===== config.mk =====
export PLATFORM = asap7
export DESIGN_NAME = lcd_char_ctrl
export DESIGN_NICKNAME = d
export VERILOG_FILES = /design/src/rtl/lcd_char_ctrl.sv
export SDC_FILE = /design/constraint.sdc
export NUM_CORES = 1
export LEC_CHECK = 0
export BUFFER_PORTS_ARGS = -buffer_cell BUFx2_ASAP7_75t_R
export CAP_MARGIN = 15
export CORE_ASPECT_RATIO = 0.7
export CORE_MARGIN = 2.5
export CORE_UTILIZATION = 55
export CORNER = BC
export DETAILED_ROUTE_END_ITERATION = 8
export PLACE_DENSITY = 0.84
export SYNTH_ARGS = -nofsm -noshare
export SYNTH_HDL_FRONTEND = slang
export SYNTH_SLANG_ARGS = --single-unit

===== constraint.sdc =====
# times in ps, capacitances in fF
create_clock -name clk -period 742 [get_ports clk]
set_input_delay 37.1 -clock clk [delete_from_list [all_inputs] [get_ports clk]]
set_output_delay 37.1 -clock clk [all_outputs]
set_load 1 [all_outputs]

===== src/rtl/lcd_char_ctrl.sv =====
// lcd_char_ctrl: HD44780-class character-LCD controller with an 8-bit bus.
// Runs the power-on init sequence, then writes characters received on a
// valid/ready stream at an auto-advancing cursor with row wrap. Busy flag
// is polled over a split bidirectional bus; the pad tristate lives above.
//
// Optional feature macro: LCD_BF_TIMEOUT_EN
//   defined   - busy-flag polling gives up after BF_TIMEOUT reads and sets
//               the sticky timeout_err flag.
//   undefined - polling never ends; timeout_err is tied to 0.
//
// Ports:
//   clk, rst        clock, synchronous active-low reset
//   in_valid/in_data/in_ready   character stream input
//   clr_req         level request: clear display and home the cursor
//   init_done       init sequence finished (sticky until reset)
//   col, row        current cursor position
//   RS, RW, E       LCD control pins
//   DB_o/DB_i/DB_oe split data bus; only DB_i[7] (busy flag) is used
//   timeout_err     sticky busy-flag timeout
module lcd_char_ctrl #(
    parameter int unsigned CLK_DIV    = 1,
    parameter int unsigned COLS       = 16,
    parameter int unsigned ROWS       = 2,
    parameter int unsigned PWRON_CYC  = 108120,
    parameter int unsigned WAIT2_CYC  = 29560,
    parameter int unsigned WAIT3_CYC  = 740,
    parameter int unsigned BF_TIMEOUT = 4096
) (
    input  logic       clk,
    input  logic       rst,
    input  logic       in_valid,
    input  logic [7:0] in_data,
    output logic       in_ready,
    input  logic       clr_req,
    output logic       init_done,
    output logic [5:0] col,
    output logic [1:0] row,
    output logic       RS,
    output logic       RW,
    output logic       E,
    output logic [7:0] DB_o,
    input  logic [7:0] DB_i,
    output logic       DB_oe,
    output logic       timeout_err
);

    localparam int unsigned PW = $clog2(CLK_DIV) + 1;
    localparam int unsigned WW = 24;

    localparam logic [7:0] CMD_FNSET = (ROWS > 1) ? 8'h38 : 8'h30;
    localparam logic [7:0] CMD_DPON  = 8'h0C;
    localparam logic [7:0] CMD_DPCLR = 8'h01;
    localparam logic [7:0] CMD_EMSET = 8'h06;
    localparam logic [7:0] CMD_WAKE  = 8'h30;

    // Main FSM states
    localparam logic [2:0] S_PWR  = 3'd0;
    localparam logic [2:0] S_W2   = 3'd1;
    localparam logic [2:0] S_W3   = 3'd2;
    localparam logic [2:0] S_WR   = 3'd3;
    localparam logic [2:0] S_RD   = 3'd4;
    localparam logic [2:0] S_IDLE = 3'd5;

    // Which command the current bus transaction belongs to
    localparam logic [3:0] T_INIT0 = 4'd0;
    localparam logic [3:0] T_INIT1 = 4'd1;
    localparam logic [3:0] T_INIT2 = 4'd2;
    localparam logic [3:0] T_INIT3 = 4'd3;
    localparam logic [3:0] T_INIT4 = 4'd4;
    localparam logic [3:0] T_INIT5 = 4'd5;
    localparam logic [3:0] T_INIT6 = 4'd6;
    localparam logic [3:0] T_CHAR  = 4'd7;
    localparam logic [3:0] T_ADDR  = 4'd8;
    localparam logic [3:0] T_CLR   = 4'd9;

    // DDRAM row start addresses
    function automatic logic [7:0] row_base(input logic [1:0] r);
        case (r)
            2'd0:    row_base = 8'h00;
            2'd1:    row_base = 8'h40;
            2'd2:    row_base = 8'h14;
            default: row_base = 8'h54;
        endcase
    endfunction

    logic [2:0]    state_q, state_d;
    logic [3:0]    step_q, step_d;
    logic [WW-1:0] wait_q, wait_d;
    logic [PW-1:0] div_q, div_d;
    logic [1:0]    ph_q, ph_d;
    logic          bf_q, bf_d;
    logic [5:0]    col_q, col_d;
    logic [1:0]    row_q, row_d;
    logic          init_done_q, init_done_d;
    logic          rs_q, rs_d;
    logic          rw_q, rw_d;
    logic          e_q, e_d;
    logic [7:0]    db_q, db_d;
    logic          oe_q, oe_d;

    logic          last_clk;
    logic          cyc_end;
    logic          bf_expired;
    logic          launch;
    logic [3:0]    launch_step;
    logic [7:0]    launch_data;

    logic          unused_db;
    assign unused_db = ^DB_i[6:0];

    // Bus-cycle phase timing shared by write and read cycles
    assign last_clk = (div_q == PW'(CLK_DIV - 1));
    assign cyc_end  = last_clk && (ph_q == 2'd3);

`ifdef LCD_BF_TIMEOUT_EN
    localparam int unsigned PLW = $clog2(BF_TIMEOUT + 1);

    logic [PLW-1:0] poll_q, poll_d;
    logic           timeout_q, timeout_d;

    assign bf_expired = bf_q && (poll_q == PLW'(BF_TIMEOUT - 1));

    // Poll counter restarts at the first read of every poll; error is sticky
    always_comb begin
        poll_d    = poll_q;
        timeout_d = timeout_q;
        if (state_q == S_WR && state_d == S_RD) begin
            poll_d = '0;
        end else if (state_q == S_RD && cyc_end) begin
            poll_d = poll_q + 1'b1;
            if (bf_expired) begin
                timeout_d = 1'b1;
            end
        end
    end

    always_ff @(posedge clk) begin
        if (!rst) begin
            poll_q    <= '0;
            timeout_q <= 1'b0;
        end else begin
            poll_q    <= poll_d;
            timeout_q <= timeout_d;
        end
    end

    assign timeout_err = timeout_q;
`else
    localparam int unsigned UNUSED_BF_TIMEOUT = BF_TIMEOUT;

    assign bf_expired  = 1'b0;
    assign timeout_err = 1'b0;
`endif

    // Next-state and bus-output logic
    always_comb begin
        state_d     = state_q;
        step_d      = step_q;
        wait_d      = wait_q;
        div_d       = div_q;
        ph_d        = ph_q;
        bf_d        = bf_q;
        col_d       = col_q;
        row_d       = row_q;
        init_done_d = init_done_q;
        db_d        = db_q;
        launch      = 1'b0;
        launch_step = step_q;
        launch_data = db_q;

        if (state_q == S_WR || state_q == S_RD) begin
            if (last_clk) begin
                div_d = '0;
                ph_d  = ph_q + 2'd1;
            end else begin
                div_d = div_q + 1'b1;
            end
        end

        case (state_q)
            S_PWR, S_W2, S_W3: begin
                wait_d = wait_q + 1'b1;
                if ((state_q == S_PWR && wait_q == WW'(PWRON_CYC - 1)) ||
                    (state_q == S_W2  && wait_q == WW'(WAIT2_CYC - 1)) ||
                    (state_q == S_W3  && wait_q == WW'(WAIT3_CYC - 1))) begin
                    launch      = 1'b1;
                    launch_data = CMD_WAKE;
                    launch_step = (state_q == S_PWR) ? T_INIT0 :
                                  (state_q == S_W2)  ? T_INIT1 : T_INIT2;
                end
            end

            S_WR: begin
                if (cyc_end) begin
                    case (step_q)
                        T_INIT0: begin
                            state_d = S_W2;
                            wait_d  = '0;
                        end
                        T_INIT1: begin
                            state_d = S_W3;
                            wait_d  = '0;
                        end
                        // BF is not valid yet after the last wake-up write
                        T_INIT2: begin
                            launch      = 1'b1;
                            launch_step = T_INIT3;
                            launch_data = CMD_FNSET;
                        end
                        default: begin
                            state_d = S_RD;
                            bf_d    = 1'b0;
                        end
                    endcase
                end
            end

            S_RD: begin
                if (ph_q == 2'd2 && last_clk) begin
                    bf_d = DB_i[7];
                end
                // bf_q holds this cycle's sample once P3 is reached
                if (cyc_end && (!bf_q || bf_expired)) begin
                    case (step_q)
                        T_INIT3: begin
                            launch      = 1'b1;
                            launch_step = T_INIT4;
                            launch_data = CMD_DPON;
                        end
                        T_INIT4: begin
                            launch      = 1'b1;
                            launch_step = T_INIT5;
                            launch_data = CMD_DPCLR;
                        end
                        T_INIT5: begin
                            launch      = 1'b1;
                            launch_step = T_INIT6;
                            launch_data = CMD_EMSET;
                        end
                        T_CHAR: begin
                            if (col_q == 6'(COLS - 1)) begin
                                col_d       = '0;
                                row_d       = (row_q == 2'(ROWS - 1)) ? 2'd0 : row_q + 2'd1;
                                launch      = 1'b1;
                                launch_step = T_ADDR;
                                launch_data = 8'h80 | row_base(row_d);
                            end else begin
                                col_d   = col_q + 6'd1;
                                state_d = S_IDLE;
                            end
                        end
                        T_CLR: begin
                            col_d   = '0;
                            row_d   = '0;
                            state_d = S_IDLE;
                        end
                        default: begin
                            state_d = S_IDLE;
                        end
                    endcase
                end
            end

            S_IDLE: begin
                if (clr_req) begin
                    launch      = 1'b1;
                    launch_step = T_CLR;
                    launch_data = CMD_DPCLR;
                end else if (in_valid) begin
                    launch      = 1'b1;
                    launch_step = T_CHAR;
                    launch_data = in_data;
                end
            end

            default: begin
                state_d = S_PWR;
                wait_d  = '0;
            end
        endcase

        if (launch) begin
            state_d = S_WR;
            step_d  = launch_step;
            db_d    = launch_data;
            ph_d    = 2'd0;
            div_d   = '0;
        end

        if (state_d == S_IDLE) begin
            init_done_d = 1'b1;
        end

        // Pins follow the next state so they register in step with it
        rw_d = (state_d == S_RD);
        oe_d = !rw_d;
        rs_d = (state_d == S_WR) && (step_d == T_CHAR);
        e_d  = ((state_d == S_WR) || (state_d == S_RD)) &&
               ((ph_d == 2'd1) || (ph_d == 2'd2));
    end

    // State and output registers
    always_ff @(posedge clk) begin
        if (!rst) begin
            state_q     <= S_PWR;
            step_q      <= T_INIT0;
            wait_q      <= '0;
            div_q       <= '0;
            ph_q        <= '0;
            bf_q        <= 1'b0;
            col_q       <= '0;
            row_q       <= '0;
            init_done_q <= 1'b0;
            rs_q        <= 1'b0;
            rw_q        <= 1'b0;
            e_q         <= 1'b0;
            db_q        <= '0;
            oe_q        <= 1'b0;
        end else begin
            state_q     <= state_d;
            step_q      <= step_d;
            wait_q      <= wait_d;
            div_q       <= div_d;
            ph_q        <= ph_d;
            bf_q        <= bf_d;
            col_q       <= col_d;
            row_q       <= row_d;
            init_done_q <= init_done_d;
            rs_q        <= rs_d;
            rw_q        <= rw_d;
            e_q         <= e_d;
            db_q        <= db_d;
            oe_q        <= oe_d;
        end
    end

    // clr_req has priority, so it masks readiness in the same cycle
    assign in_ready  = (state_q == S_IDLE) && !clr_req;
    assign init_done = init_done_q;
    assign col       = col_q;
    assign row       = row_q;
    assign RS        = rs_q;
    assign RW        = rw_q;
    assign E         = e_q;
    assign DB_o      = db_q;
    assign DB_oe     = oe_q;

endmodule


===== asap7_excerpts/config.mk =====
# Excerpt of asap7/config.mk
# The design's config.mk overrides what is set with ?=.
export DONT_USE_CELLS          = *x1p*_ASAP7* *xp*_ASAP7*
export DONT_USE_CELLS          += SDF* ICG*
export IO_PLACER_H             ?= M4
export IO_PLACER_V             ?= M5
export MIN_ROUTING_LAYER       ?= M2
export MIN_CLK_ROUTING_LAYER   ?= M4
export MAX_ROUTING_LAYER       ?= M7

===== asap7_excerpts/tech.lef =====
# Excerpt of asap7/lef/asap7_tech_1x_201209.lef
LAYER M2
  TYPE ROUTING ;
  DIRECTION HORIZONTAL ;
  WIDTH 0.018 ;
  PITCH 0.045 0.036 ;
END M2
LAYER M3
  TYPE ROUTING ;
  DIRECTION VERTICAL ;
  PITCH 0.036 ;
  WIDTH 0.018 ;
END M3
LAYER M4
  TYPE ROUTING ;
  DIRECTION HORIZONTAL ;
  PITCH 0.048 ;
  WIDTH 0.024 ;
END M4
LAYER M5
  TYPE ROUTING ;
  DIRECTION VERTICAL ;
  PITCH 0.048 ;
  WIDTH 0.024 ;
END M5
LAYER M6
  TYPE ROUTING ;
  DIRECTION HORIZONTAL ;
  PITCH 0.064 ;
  WIDTH 0.032 ;
END M6
LAYER M7
  TYPE ROUTING ;
  DIRECTION VERTICAL ;
  PITCH 0.064 ;
  WIDTH 0.032 ;
  TYPE ROUTING ;
  DIRECTION VERTICAL ;
END M7
# Excerpt of asap7/lef/asap7sc7p5t_28_R_1x_220121a.lef
SITE asap7sc7p5t
  CLASS CORE ;
  SIZE 0.054 BY 0.270 ;
END asap7sc7p5t

===== asap7_excerpts/setRC.tcl =====
# Excerpt of asap7/setRC.tcl
# Resistance in kohm and capacitance in fF, per um of wire. Final timing uses extracted values instead.
set_layer_rc -layer M2 -resistance 4.62311E-02 -capacitance 1.84542E-01
set_layer_rc -layer M3 -resistance 3.63251E-02 -capacitance 1.53955E-01
set_layer_rc -layer M4 -resistance 2.03083E-02 -capacitance 1.89434E-01
set_layer_rc -layer M5 -resistance 1.93005E-02 -capacitance 1.71593E-01
set_layer_rc -layer M6 -resistance 1.18619E-02 -capacitance 1.76146E-01
set_layer_rc -layer M7 -resistance 1.25311E-02 -capacitance 1.47030E-01
set_wire_rc -signal -resistance 3.23151E-02 -capacitance 1.73323E-01
set_wire_rc -clock -resistance 5.13971E-02 -capacitance 1.44549E-01

===== asap7_excerpts/cells.lib =====
/* Parts of the Liberty data used for synthesis and timing (excerpt, values as in the source).
   Cells: for some kinds of gate, the type with the most instances after synthesis of run 1. Some
   cells of the worst setup path after layout of run 1 are included. Delay tables are given for some
   arcs of that path. Of an arc's conditions, only those that set its delay on the path are kept.
   All files have the units and conditions of the first. Everything else is left out. */
/* asap7/lib/NLDM/asap7sc7p5t_INVBUF_RVT_FF_nldm_220122.lib.gz */
library (asap7sc7p5t_INVBUF_RVT_FF_nldm_211120) {
  delay_model : table_lookup;
  capacitive_load_unit (1,ff);
  leakage_power_unit : "1pW";
  time_unit : "1ps";
  voltage_unit : "1V";
  nom_temperature : 0;
  nom_voltage : 0.77;
  operating_conditions (PVT_0P77V_0C) {
    process : 1;
    temperature : 0;
    voltage : 0.77;
  }
  cell (INVx1_ASAP7_75t_R) {
    area : 0.04374;
    leakage_power () {
      value : 32.6162;
    }
    pin (Y) {
      direction : output;
      function : "!A";
      max_capacitance : 46.08;
    }
    pin (A) {
      direction : input;
      capacitance : 0.683716;
    }
  }
}
/* asap7/lib/NLDM/asap7sc7p5t_OA_RVT_FF_nldm_211120.lib.gz */
library (asap7sc7p5t_OA_RVT_FF_nldm_211120) {
  lu_table_template (delay_template_7x7_x1) {
    variable_1 : input_net_transition;
    variable_2 : total_output_net_capacitance;
  }
  cell (OA211x2_ASAP7_75t_R) {
    area : 0.11664;
    leakage_power () {
      value : 109.87;
    }
    pin (Y) {
      direction : output;
      function : "(A1 * B * C) + (A2 * B * C)";
      max_capacitance : 92.16;
      timing () {
        related_pin : "B";
        timing_sense : positive_unate;
        timing_type : combinational;
        when : "(A1 * !A2 * C)";
        cell_rise (delay_template_7x7_x1) {
          index_1 ("5, 10, 20, 40, 80, 160, 320");
          index_2 ("1.44, 2.88, 5.76, 11.52, 23.04, 46.08, 92.16");
          values ( \
            "19.9853, 22.859, 27.6357, 35.9594, 51.4934, 81.8854, 142.439", \
            "21.0047, 23.8775, 28.6563, 36.9866, 52.5196, 82.9174, 143.468", \
            "23.1398, 26.0131, 30.7879, 39.1017, 54.6335, 85.0333, 145.587", \
            "26.4805, 29.3783, 34.2161, 42.6223, 58.17, 88.5883, 149.136", \
            "31.1731, 34.1676, 39.0616, 47.5133, 63.1819, 93.7542, 154.264", \
            "36.3598, 39.571, 44.6272, 53.0895, 68.7343, 99.3143, 159.993", \
            "40.5788, 44.1709, 49.7275, 58.5501, 74.2858, 104.497, 165.414" \
          );
        }
      }
    }
    pin (A1) {
      direction : input;
      capacitance : 0.541166;
    }
    pin (A2) {
      direction : input;
      capacitance : 0.570419;
    }
    pin (B) {
      direction : input;
      capacitance : 0.437017;
    }
    pin (C) {
      direction : input;
      capacitance : 0.447261;
    }
  }
}
/* asap7/lib/NLDM/asap7sc7p5t_SIMPLE_RVT_FF_nldm_211120.lib.gz */
library (asap7sc7p5t_SIMPLE_RVT_FF_nldm_250407) {
  lu_table_template (delay_template_7x7) {
    variable_1 : input_net_transition;
    variable_2 : total_output_net_capacitance;
  }
  cell (AND3x1_ASAP7_75t_R) {
    area : 0.08748;
    cell_leakage_power : 64.4823;
    leakage_power () {
      value : 64.4823;
    }
    pin (Y) {
      direction : output;
      function : "(A * B * C)";
      max_capacitance : 46.08;
    }
    pin (A) {
      direction : input;
      capacitance : 0.653322;
    }
    pin (B) {
      direction : input;
      capacitance : 0.612447;
    }
    pin (C) {
      direction : input;
      capacitance : 0.645417;
    }
  }
  cell (NAND2x1_ASAP7_75t_R) {
    area : 0.08748;
    pin (Y) {
      direction : output;
      function : "(!A) + (!B)";
      max_capacitance : 46.08;
      timing () {
        related_pin : "B";
        timing_sense : negative_unate;
        timing_type : combinational;
        cell_rise (delay_template_7x7) {
          index_1 ("5, 10, 20, 40, 80, 160, 320");
          index_2 ("0.72, 1.44, 2.88, 5.76, 11.52, 23.04, 46.08");
          values ( \
            "6.22961, 8.31209, 12.2772, 19.9626, 35.14, 65.3641, 125.764", \
            "7.80387, 9.91639, 13.8902, 21.6295, 36.8554, 67.1283, 127.512", \
            "10.0462, 12.84, 17.2648, 25.0184, 40.2995, 70.6058, 131.058", \
            "13.3297, 16.99, 22.7989, 31.8865, 47.2529, 77.6117, 138.115", \
            "18.2496, 23.0692, 30.6842, 42.7136, 61.0688, 91.7357, 152.261", \
            "25.8527, 32.0535, 42.1948, 58.0262, 82.2779, 119.461, 180.477", \
            "38.1517, 46.3585, 59.5284, 80.5217, 112.785, 161.697, 236.168" \
          );
        }
      }
    }
    pin (A) {
      direction : input;
      capacitance : 1.07898;
    }
    pin (B) {
      direction : input;
      capacitance : 1.08055;
    }
  }
  cell (OR3x1_ASAP7_75t_R) {
    area : 0.08748;
    cell_leakage_power : 72.8067;
    leakage_power () {
      value : 72.8067;
    }
    pin (Y) {
      direction : output;
      function : "(A) + (B) + (C)";
      max_capacitance : 46.08;
    }
    pin (A) {
      direction : input;
      capacitance : 0.653695;
    }
    pin (B) {
      direction : input;
      capacitance : 0.613187;
    }
    pin (C) {
      direction : input;
      capacitance : 0.646268;
    }
  }
}
/* asap7/lib/NLDM/asap7sc7p5t_SEQ_RVT_FF_nldm_220123.lib */
library (asap7sc7p5t_SEQ_RVT_FF_nldm_220123) {
  cell (DFFHQNx1_ASAP7_75t_R) {
    area : 0.2916;
    leakage_power () {
      value : 150.698;
    }
    pin (QN) {
      direction : output;
      function : "IQN";
      max_capacitance : 46.08;
    }
    pin (CLK) {
      direction : input;
      capacitance : 0.52201;
    }
    pin (D) {
      direction : input;
      capacitance : 0.62135;
    }
    ff (IQN,IQNN) {
      clocked_on : "CLK";
      next_state : "!D";
    }
  }
}

Word-level counts from Yosys, hierarchy flattened
Cells that the tools add are included.
{"block": "classes", "n_addsub": 5, "n_mul": 0, "n_div": 0, "order_cmp": 0, "eq_ne": 38, "shifts": 0, "muxes": 54, "bitwise_logic": 3, "n_reduce_logical": 35}
{"op": "$pmux W24 S3", "n": 1}
{"op": "$pmux W8 S4", "n": 2}
{"op": "$mux W8", "n": 7}
{"op": "$mux W24", "n": 2}
{"op": "$mux W4", "n": 8}
{"op": "$pmux W4 S4", "n": 2}
{"op": "$add A24 B1 Y24 const B", "n": 1}
{"op": "$eq A24 B10 Y1 const B", "n": 1}
{"op": "$eq A24 B15 Y1 const B", "n": 1}
{"op": "$eq A24 B17 Y1 const B", "n": 1}
{"op": "$pmux W7 S3", "n": 1}
{"op": "$pmux W3 S3", "n": 2}
{"op": "$eq A4 B3 Y1 const B", "n": 4}
{"op": "$mux W2", "n": 7}
{"op": "$eq A3 B3 Y1 const B", "n": 4}
{"op": "$mux W3", "n": 4}
{"op": "$pmux W6 S2", "n": 1}
{"op": "$mux W1", "n": 11}
{"op": "$ne A2 B2 Y1 const B", "n": 5}
{"op": "$eq A3 B2 Y1 const B", "n": 3}
{"op": "$logic_and A1 B1 Y1", "n": 9}
{"op": "$reduce_and A9 Y1", "n": 1}
{"op": "$reduce_or A3 Y1", "n": 3}
{"op": "$eq A2 B2 Y1 const B", "n": 4}
{"op": "other kinds (29)", "n": 50}
{"block": "totals", "register_bits": 56, "latch_bits": 0, "ramBits": 0, "mem_bits_ro": 0, "output_inout_bits": 23, "word_cells": 149, "memories": 0}

Depth between registers and ports, before layout
Gate-level depths: netlist of run 1.
{"block": "logic_depth", "word_depth": 10, "ltp_mapped": 10, "depth_no_buf": 8}

Worst setup path after synthesis of run 1
Ideal clock, no wire load.
{"block": "synth_timing", "path_kind": "flip-flop to flip-flop", "startpoint": "reg wait_q[0]", "endpoint": "reg wait_q[23]", "arrival_ps": 247.7, "required_ps": 727.0, "setup_slack_ps": 479.2, "path_stages_with_launch": 8, "synth_period_minus_slack_ps": 262.8, "cell_sequence": "DFFHQNx1 OR3x1 OR4x1 OR3x1 OR3x1 OR3x1 XOR2x2 AND2x2"}
{"block": "synth_between", "elab_chain_len": 2}
{"element": "start, declared", "line_no": "88", "rtl": "logic [WW-1:0] wait_q, wait_d;"}
{"element": "start signal, assigned", "line_no": "322", "rtl": "wait_q <= wait_d;"}
{"element": "$add A24 B1 Y24", "line_no": "182", "rtl": "wait_d = wait_q + 1'b1;"}
{"element": "$pmux W24 S3", "line_no": "180", "rtl": "case (state_q)"}
No other way between the ends.
A chain may end at the register's enable or synchronous reset.

Final worst setup path of run 1
{"block": "layout_timing", "startpoint": "reg state_q[2]", "endpoint": "reg wait_q[11]"}
{"block": "layout_between", "elab_chain_len": 4, "elab_cells_between_ends": 13, "cone_classes": "eq/ne: 7; mux: 1; bitwise: 1; reduce/logical: 4"}
{"element": "start, declared", "line_no": "86", "rtl": "logic [2:0] state_q, state_d;"}
{"element": "start signal, assigned", "line_no": "320", "rtl": "state_q <= state_d;"}
{"element": "parallel branches: the longest is 4 deep, another holds $pmux W24 S3"}
Parallel ways; which one is timed is not known.

Cells and area after synthesis of run 1, for the excerpt's cell types
{"lib_cell": "DFFHQNx1", "n": 55, "total_area_um2": 16.038}
{"lib_cell": "INVx1", "n": 50, "total_area_um2": 2.187}
{"lib_cell": "AND3x1", "n": 41, "total_area_um2": 3.587}
{"lib_cell": "OR3x1", "n": 23, "total_area_um2": 2.012}
{"lib_cell": "OA211x2", "n": 19, "total_area_um2": 2.216}
{"lib_cell": "NAND2x1", "n": 19, "total_area_um2": 1.662}
{"lib_cell": "types not in the excerpt (32)", "n": 168, "total_area_um2": 18.240}
{"lib_cell": "total", "n": 375, "total_area_um2": 45.942}

Cell delays on the worst setup path of the routed design of run 1
With extracted wires. A load is pins plus wire; the timer also models wire resistance, so a delay can differ from the table's value at that load.
{"block": "layout_launch", "path_kind": "flip-flop to flip-flop", "launch_clock_arrival_ps": 43.6}
{"lib_cell": "DFFHQNx1", "arc": "CLK->QN", "edges": "rise->rise", "wire_delay_in_ps": 0.0, "input_transition_ps": 21.7, "fanout": 9, "output_load_fF": 6.52, "cell_delay_ps": 58.0}
{"lib_cell": "INVx1", "arc": "A->Y", "edges": "rise->fall", "wire_delay_in_ps": 0.5, "input_transition_ps": 47.6, "fanout": 5, "output_load_fF": 4.16, "cell_delay_ps": 23.6}
{"lib_cell": "NAND2x1", "arc": "B->Y", "edges": "fall->rise", "wire_delay_in_ps": 0.2, "input_transition_ps": 31.8, "fanout": 5, "output_load_fF": 5.95, "cell_delay_ps": 29.3}
{"lib_cell": "OAI21x1", "arc": "B->Y", "edges": "rise->fall", "wire_delay_in_ps": 0.8, "input_transition_ps": 50.3, "fanout": 13, "output_load_fF": 11.50, "cell_delay_ps": 40.5}
{"lib_cell": "OR5x1", "arc": "E->Y", "edges": "fall->fall", "wire_delay_in_ps": 1.3, "input_transition_ps": 63.6, "fanout": 4, "output_load_fF": 3.70, "cell_delay_ps": 48.8}
{"lib_cell": "OR3x1", "arc": "C->Y", "edges": "fall->fall", "wire_delay_in_ps": 0.2, "input_transition_ps": 28.0, "fanout": 4, "output_load_fF": 3.62, "cell_delay_ps": 32.0}
{"lib_cell": "OR3x1", "arc": "C->Y", "edges": "fall->fall", "wire_delay_in_ps": 0.3, "input_transition_ps": 23.9, "fanout": 2, "output_load_fF": 1.83, "cell_delay_ps": 26.5}
{"lib_cell": "NAND2x1", "arc": "B->Y", "edges": "fall->rise", "wire_delay_in_ps": 0.1, "input_transition_ps": 14.8, "fanout": 1, "output_load_fF": 0.70, "cell_delay_ps": 8.8}
{"lib_cell": "OA211x2", "arc": "B->Y", "edges": "rise->rise", "wire_delay_in_ps": 0.1, "input_transition_ps": 14.1, "fanout": 1, "output_load_fF": 0.70, "cell_delay_ps": 20.4}
{"block": "layout_capture", "arrival_ps": 335.1, "required_ps": 780.2, "setup_slack_ps": 445.2}

==> flow_summary.json, run 1 <==
{
  "peakVddDrop_v": 0.00209,
  "die-area_um2": 201,
  "post-route-util_pct": 62.0,
  "cts_resized": 0,
  "tightest_slew_ps": 89.1,
  "drive_gt1_share_pct": 31.6,
  "fmax_mhz": 3370,
  "synth_fp_nets": 395,
  "grt_pass1_wl_um": 1430,
  "top_layer": "M6",
  "clk_pin_slew_worst_paths_ps": 23,
  "vias_per_cell": 7.71,
  "setup_viol": 0,
  "arrival_ps": 335,
  "post-route-period-util_pct": 40.0,
  "clk_latency_ps": 45,
  "rows": 27,
  "fp.dieH_um": 12.6,
  "cp-start-kind": "flop",
  "gr-usage-all-layers_pct": 5.26,
  "status": "complete, no violations",
  "core_area_um2": 79.1,
  "whs_path_depth": 3,
  "rsz0062_at_grt": "false",
  "grt_max_degree": 29,
  "path_class": "flop to flop",
  "yosys_register_bits": 55,
  "nets": 415,
  "cts_tree": "done",
  "synth_cell_types": 38,
  "ioPinCount": 43,
  "r2r-start": "state_q[2]",
  "antennaDiodeCount": 0,
  "htree_levels": 2,
  "drc": 0,
  "wl_m4_um": 106,
  "cts_max_path_buffers": 2,
  "synth-seq-area-share_pct": 34.9,
  "cts_root_buf": "BUFx4",
  "m3_length_um": 360,
  "period_minus_slack_ps": 297,
  "cp-end-kind": "flop",
  "tns_ps": 0,
  "crit_required_ps": 780,
  "grt_pass1_vias": 2919,
  "drt_iter0_markers": 101,
  "place.gp.congestion": 0.585,
  "ys.warnings.count": 1,
  "maxCapViolCount": 0,
  "hold_start": "in_data[6]",
  "clock-sinks": 55,
  "nFillCells": 409,
  "syn_area_um2": 45.9,
  "cts_setup_buffers": 0,
  "leakagePower_nw": 32.7,
  "grt_overflow": 0,
  "die_w_um": 15.9,
  "startpoint": "state_q[2]",
  "syn_to_final_growth_pct": 6.82,
  "drt-wirelength-per-cell_um": 1.96,
  "slew_headroom_pct": 72.2,
  "p_total_uw": 188,
  "ant_nets": 0,
  "drt_wl_total_um": 881,
  "routed-via-count": 3470,
  "reg2reg_depth": 8,
  "port_buffers": 34,
  "final_hold_viol_count": 0,
  "p_per_area_nw_per_um2": 3820,
  "holdBufCountCts": 0,
  "synthCells": 375,
  "avgSynthCellArea_um2": 0.123,
  "drtPass1Iterations": 2,
  "hpwl_um": 684,
  "hold_path_class": "input pin to flop",
  "crit_path_max_fanout": 13,
  "wl_m2_um": 372,
  "initial_core_util_pct": 58.1,
  "skew_ps": 3.50,
  "drv_slew": 0,
  "cts_made_buffers": 5
}
-- flip-flops by register name (all words and copies together) (netlist names) --
signal     cells
DB_o           8
DB_oe          1
E              1
RS             1
RW             1
bf_q           1
col            6
init_done      1
ph_q           2
row            2
state_q        3
step_q         4
wait_q        24
-- area by class of cell --
cell class | instances | area [um2] | share of cell area [%]
Inverter | 51 | 2.27 | 4.63
Clock inverter | 1 | 0.0729 | 0.149
Timing Repair Buffer | 34 | 2.48 | 5.05
Multi-Input combinational cell | 247 | 25.7 | 52.4
Sequential cell | 55 | 16.0 | 32.7
Clock buffer | 7 | 0.860 | 1.75
Tap cell | 54 | 1.57 | 3.21
Tie cell | 1 | 0.0437 | 0.0891
-- through the flow --
| stage | hold WS [ps] | instance area, um2 | cells | worst slack [ps] |
|---|---|---|---|---|
| 6_report | 22.6 | 49.1 | 450 | 445 |
| 2_1_floorplan | 44.9 | 45.9 | 375 | 479 |
| 3_5_place_dp | 44.3 | 48.1 | 442 | 445 |
| 3_3_place_gp | 43.6 | 48.1 | 442 | 449 |
| 4_1_cts | 22.5 | 49.1 | 450 | 449 |
| 5_1_grt | 21.0 | 49.1 | 450 | 438 |
-- cell usage in the layout (no fill, tap or decap), types with 8 or more instances in the layout --
cell type / count
OR2x2: 9
DFFHQNx1: 55
AND4x1: 8
NOR2x1: 15
OAI21x1: 13
INVx1: 50
OR3x1: 23
OR4x1: 8
OA211x2: 19
OA21x2: 10
XNOR2x2: 8
AO21x1: 17
AND3x1: 41
BUFx2: 34
AND2x2: 19
NAND2x1: 19
-- metal layers --
| layer | track usage, % | vias to the layer above |
|---|---|---|
| M7 | 0 | - |
| M6 | 0 | 0 |
| M5 | 1.75 | 4 |
| M4 | 1.44 | 43 |
| M3 | 8.46 | 266 |
| M2 | 14.1 | 1813 |
| M1 | - | 1344 |
-- critical path: stages, from the launching register on --
cell and delay, ps:
DFFHQNx1 58, INVx1 24, NAND2x1 29, OAI21x1 41, OR5x1 49, OR3x1 32, OR3x1 27, NAND2x1 9
OA211x2 20
-- cells in the mapped netlist --
library cell  number  area share, %
AND2x2            19            3.6
AND3x1            41            7.8
AND4x1             8            1.8
AND4x2             1           0.25
AND5x1             4            1.0
AND5x2             2            1.3
AO21x1            17            3.2
AO221x1            3           0.95
AO222x2            1           0.38
AO31x2             1           0.51
AO32x1             6            1.5
AOI211x1           1           0.38
AOI21x1            2           0.51
BUFx2             13            2.1
BUFx3              3           0.57
BUFx4f             3           0.76
BUFx6f             2           0.63
DFFHQNx1          55             35
INVx1             50            4.8
INVx4              1           0.19
NAND2x1           19            3.6
NAND3x1            1           0.35
NOR2x1            15            2.9
NOR3x1             1           0.35
OA211x2           19            4.8
OA21x2            10            2.2
OA22x2             1           0.32
OA31x2             2           0.95
OAI21x1           13            3.3
OR2x2              9            1.7
OR3x1             23            4.4
OR3x2              3           0.67
OR3x4              3           0.86
OR4x1              8            1.8
OR5x1              3           0.76
TIELOx1            1          0.095
XNOR2x2            8            2.8
XOR2x2             3            1.0
-- kinds of logic after synthesis --
| family | Yosys count | synth area share [%] |
|---|---|---|
| and+or+nand+nor | 160 | 33.1 |
| AOI/OAI and AO/OA | 76 | 19.1 |
| buffers and inverters | 72 | 8.98 |
| DFF | 55 | 34.9 |
| xor gates and xnor gates | 11 | 3.84 |
| other | 1 | 0.0952 |
-- final timing paths --
kind                                   end  slack [ps]
worst max register to register  wait_q[11]         445
worst min register to register   init_done          45
worst max-delay path            wait_q[11]         445
worst min-delay path               DB_o[6]          23
-- power breakdown --
| part | total, mW | switching (mW) | internal [mW] |
|---|---|---|---|
| Sequential | 0.113 | 0.00164 | 0.112 |
| Clock | 0.0655 | 0.0361 | 0.0294 |
| Combinational | 0.00867 | 0.00432 | 0.00433 |
| Total | 0.188 | 0.0421 | 0.145 |
No activity file was read; power rests on OpenSTA's default activity.
==> inputs of run 2 (changes only) <==
==> constraint.sdc (replaced) <==
# times in ps, capacitances in fF
create_clock -name clk -period 310 [get_ports clk]
set_input_delay 15.5 -clock clk [delete_from_list [all_inputs] [get_ports clk]]
set_output_delay 15.5 -clock clk [all_outputs]
set_load 1 [all_outputs]
==> flow_summary.json, run 2 (synthesis gave the netlist of run 1 again) <==
{
  "drt_wl_total_um": 926,
  "leakagePower_nw": 34.4,
  "cp-end-kind": "flop",
  "drt-wirelength-per-cell_um": 2.00,
  "die_w_um": 15.9,
  "drc": 0,
  "final_hold_viol_count": 0,
  "top_register": "wait_q",
  "drive_gt1_share_pct": 33.6,
  "tns_ps": 0,
  "antennaDiodeCount": 0,
  "drtPass1Iterations": 4,
  "skew_ps": 3.58,
  "grt_overflow": 0,
  "htree_levels": 2,
  "place.gp.congestion": 0.584,
  "p_switching_uw": 101,
  "cp-start-kind": "flop",
  "crit_required_ps": 348,
  "grt_pass1_vias": 3031,
  "clk_latency_ps": 46,
  "clk_pin_slew_worst_paths_ps": 22,
  "setup_viol": 0,
  "fp.dieH_um": 12.6,
  "rsz0062_at_grt": "false",
  "ioPinCount": 43,
  "path_class": "flop to flop",
  "hold_slack_ps": 2.45,
  "place_ws_ps": 34.0,
  "rows": 27,
  "core_area_um2": 79.1,
  "syn_to_final_growth_pct": 9.58,
  "grt_max_degree": 29,
  "hold_path_class": "input pin to flop",
  "gr-usage-all-layers_pct": 5.43,
  "peakVddDrop_v": 0.00496,
  "drv_slew": 0,
  "p_comb_share_pct": 4.7,
  "cts_made_buffers": 5,
  "drt_iter0_markers": 87,
  "arrival_ps": 315,
  "final_cell_count_no_fill": 462,
  "die-area_um2": 201,
  "p_seq_share_pct": 56.7,
  "port_buffers": 34,
  "routed-via-count": 3432,
  "p_clk_share_pct": 38.6,
  "place_inst": 452,
  "post-route-period-util_pct": 89.4,
  "layout_commonest_cell": "DFFHQNx1",
  "ant_nets": 0,
  "vias_per_cell": 7.43,
  "cts_resized": 0,
  "tightest_slew_ps": 69.9,
  "finalWorstSetupSlack_ps": 33.0,
  "slew_headroom_pct": 78.2,
  "cts_max_path_buffers": 2,
  "cts_root_buf": "BUFx4",
  "hpwl_um": 719,
  "period_minus_slack_ps": 277,
  "mostFrequentLayoutCells": "55 x DFFHQNx1, 50 x INVx1, 41 x AND3x1",
  "nets": 427,
  "largest_reg_flops": 24,
  "maxCapViolCount": 0,
  "initial_core_util_pct": 58.1,
  "intPower_uw": 376,
  "p_per_area_nw_per_um2": 9480,
  "power.share.switching_pct": 21.2,
  "status": "complete, no violations",
  "r2r_slack_ps": 33,
  "cts_tree": "done",
  "crit_path_max_fanout": 7,
  "fmax_mhz": 3610,
  "grt_pass1_wl_um": 1460,
  "clock-sinks": 55
}
## run 2: cell count changes in the layout (fill, tap and decap cells not counted)
| cell | change |
|---|---|
| BUFx24 | +1 |
| BUFx2 | +2 |
| BUFx3 | +10 |
| INVx3 | -1 |
| BUFx4f | +1 |
| BUFx12 | -1 |
## run 2: routing by layer
layer  track usage [%]  routed length (um)  vias to the layer above
M3                8.74                 380                      248
M2                14.2                 389                     1770
M1                   -                   -                     1368
M4                1.72                 114                       46
M5                1.97                  41                        0
M7                   0                   0                        -
M6                   0                   0                        0
## run 2: cell type report
type	count	area, um2
clock buffers	8	1.18
flip-flops and latches	55	16.0
repair buffers	46	3.50
fillers	416	28.8
well taps	54	1.57
tie cells	1	0.0437
multi-input cells	247	25.7
inverters	51	2.27
## run 2: final timing paths
check / end / start / depth (start not counted)
hold / removal: DB_o[5] / in_data[5] / 3
hold reg to reg: init_done / init_done / 2
setup / recovery: wait_q[23] / wait_q[0] / 7
setup reg to reg: wait_q[23] / wait_q[0] / 7
## run 2: metrics by stage
step                power (mW)  utilization [%]  instance area, um2
finish                   0.477             63.6                50.3
global route             0.487             63.6                50.3
CTS                      0.477             63.4                50.2
detailed placement       0.303             61.9                49.0
global placement         0.303             61.9                49.0
floorplan                0.299                -                45.9
## run 2: power groups by stage
stage               registers (mW)  clock network (mW)  logic (mW)
CTS                          0.271               0.185      0.0218
detailed placement           0.282                   0      0.0217
global route                 0.271               0.192      0.0233
global placement             0.282                   0      0.0216
finish                       0.271               0.184      0.0224
floorplan                    0.281                   0      0.0182
## run 2: critical path, stage by stage (launching register included)
cell and delay, ps:
DFFHQNx1 54, OR3x1 37, OR4x1 45, OR3x1 32, OR3x1 32, OR3x1 27, XOR2x2 26, AND2x2 14
## run 2: timing repair
action,in CTS,in global routing
endpoints found under the hold margin,0,2
setup buffers,0,0
hold buffers,0,2
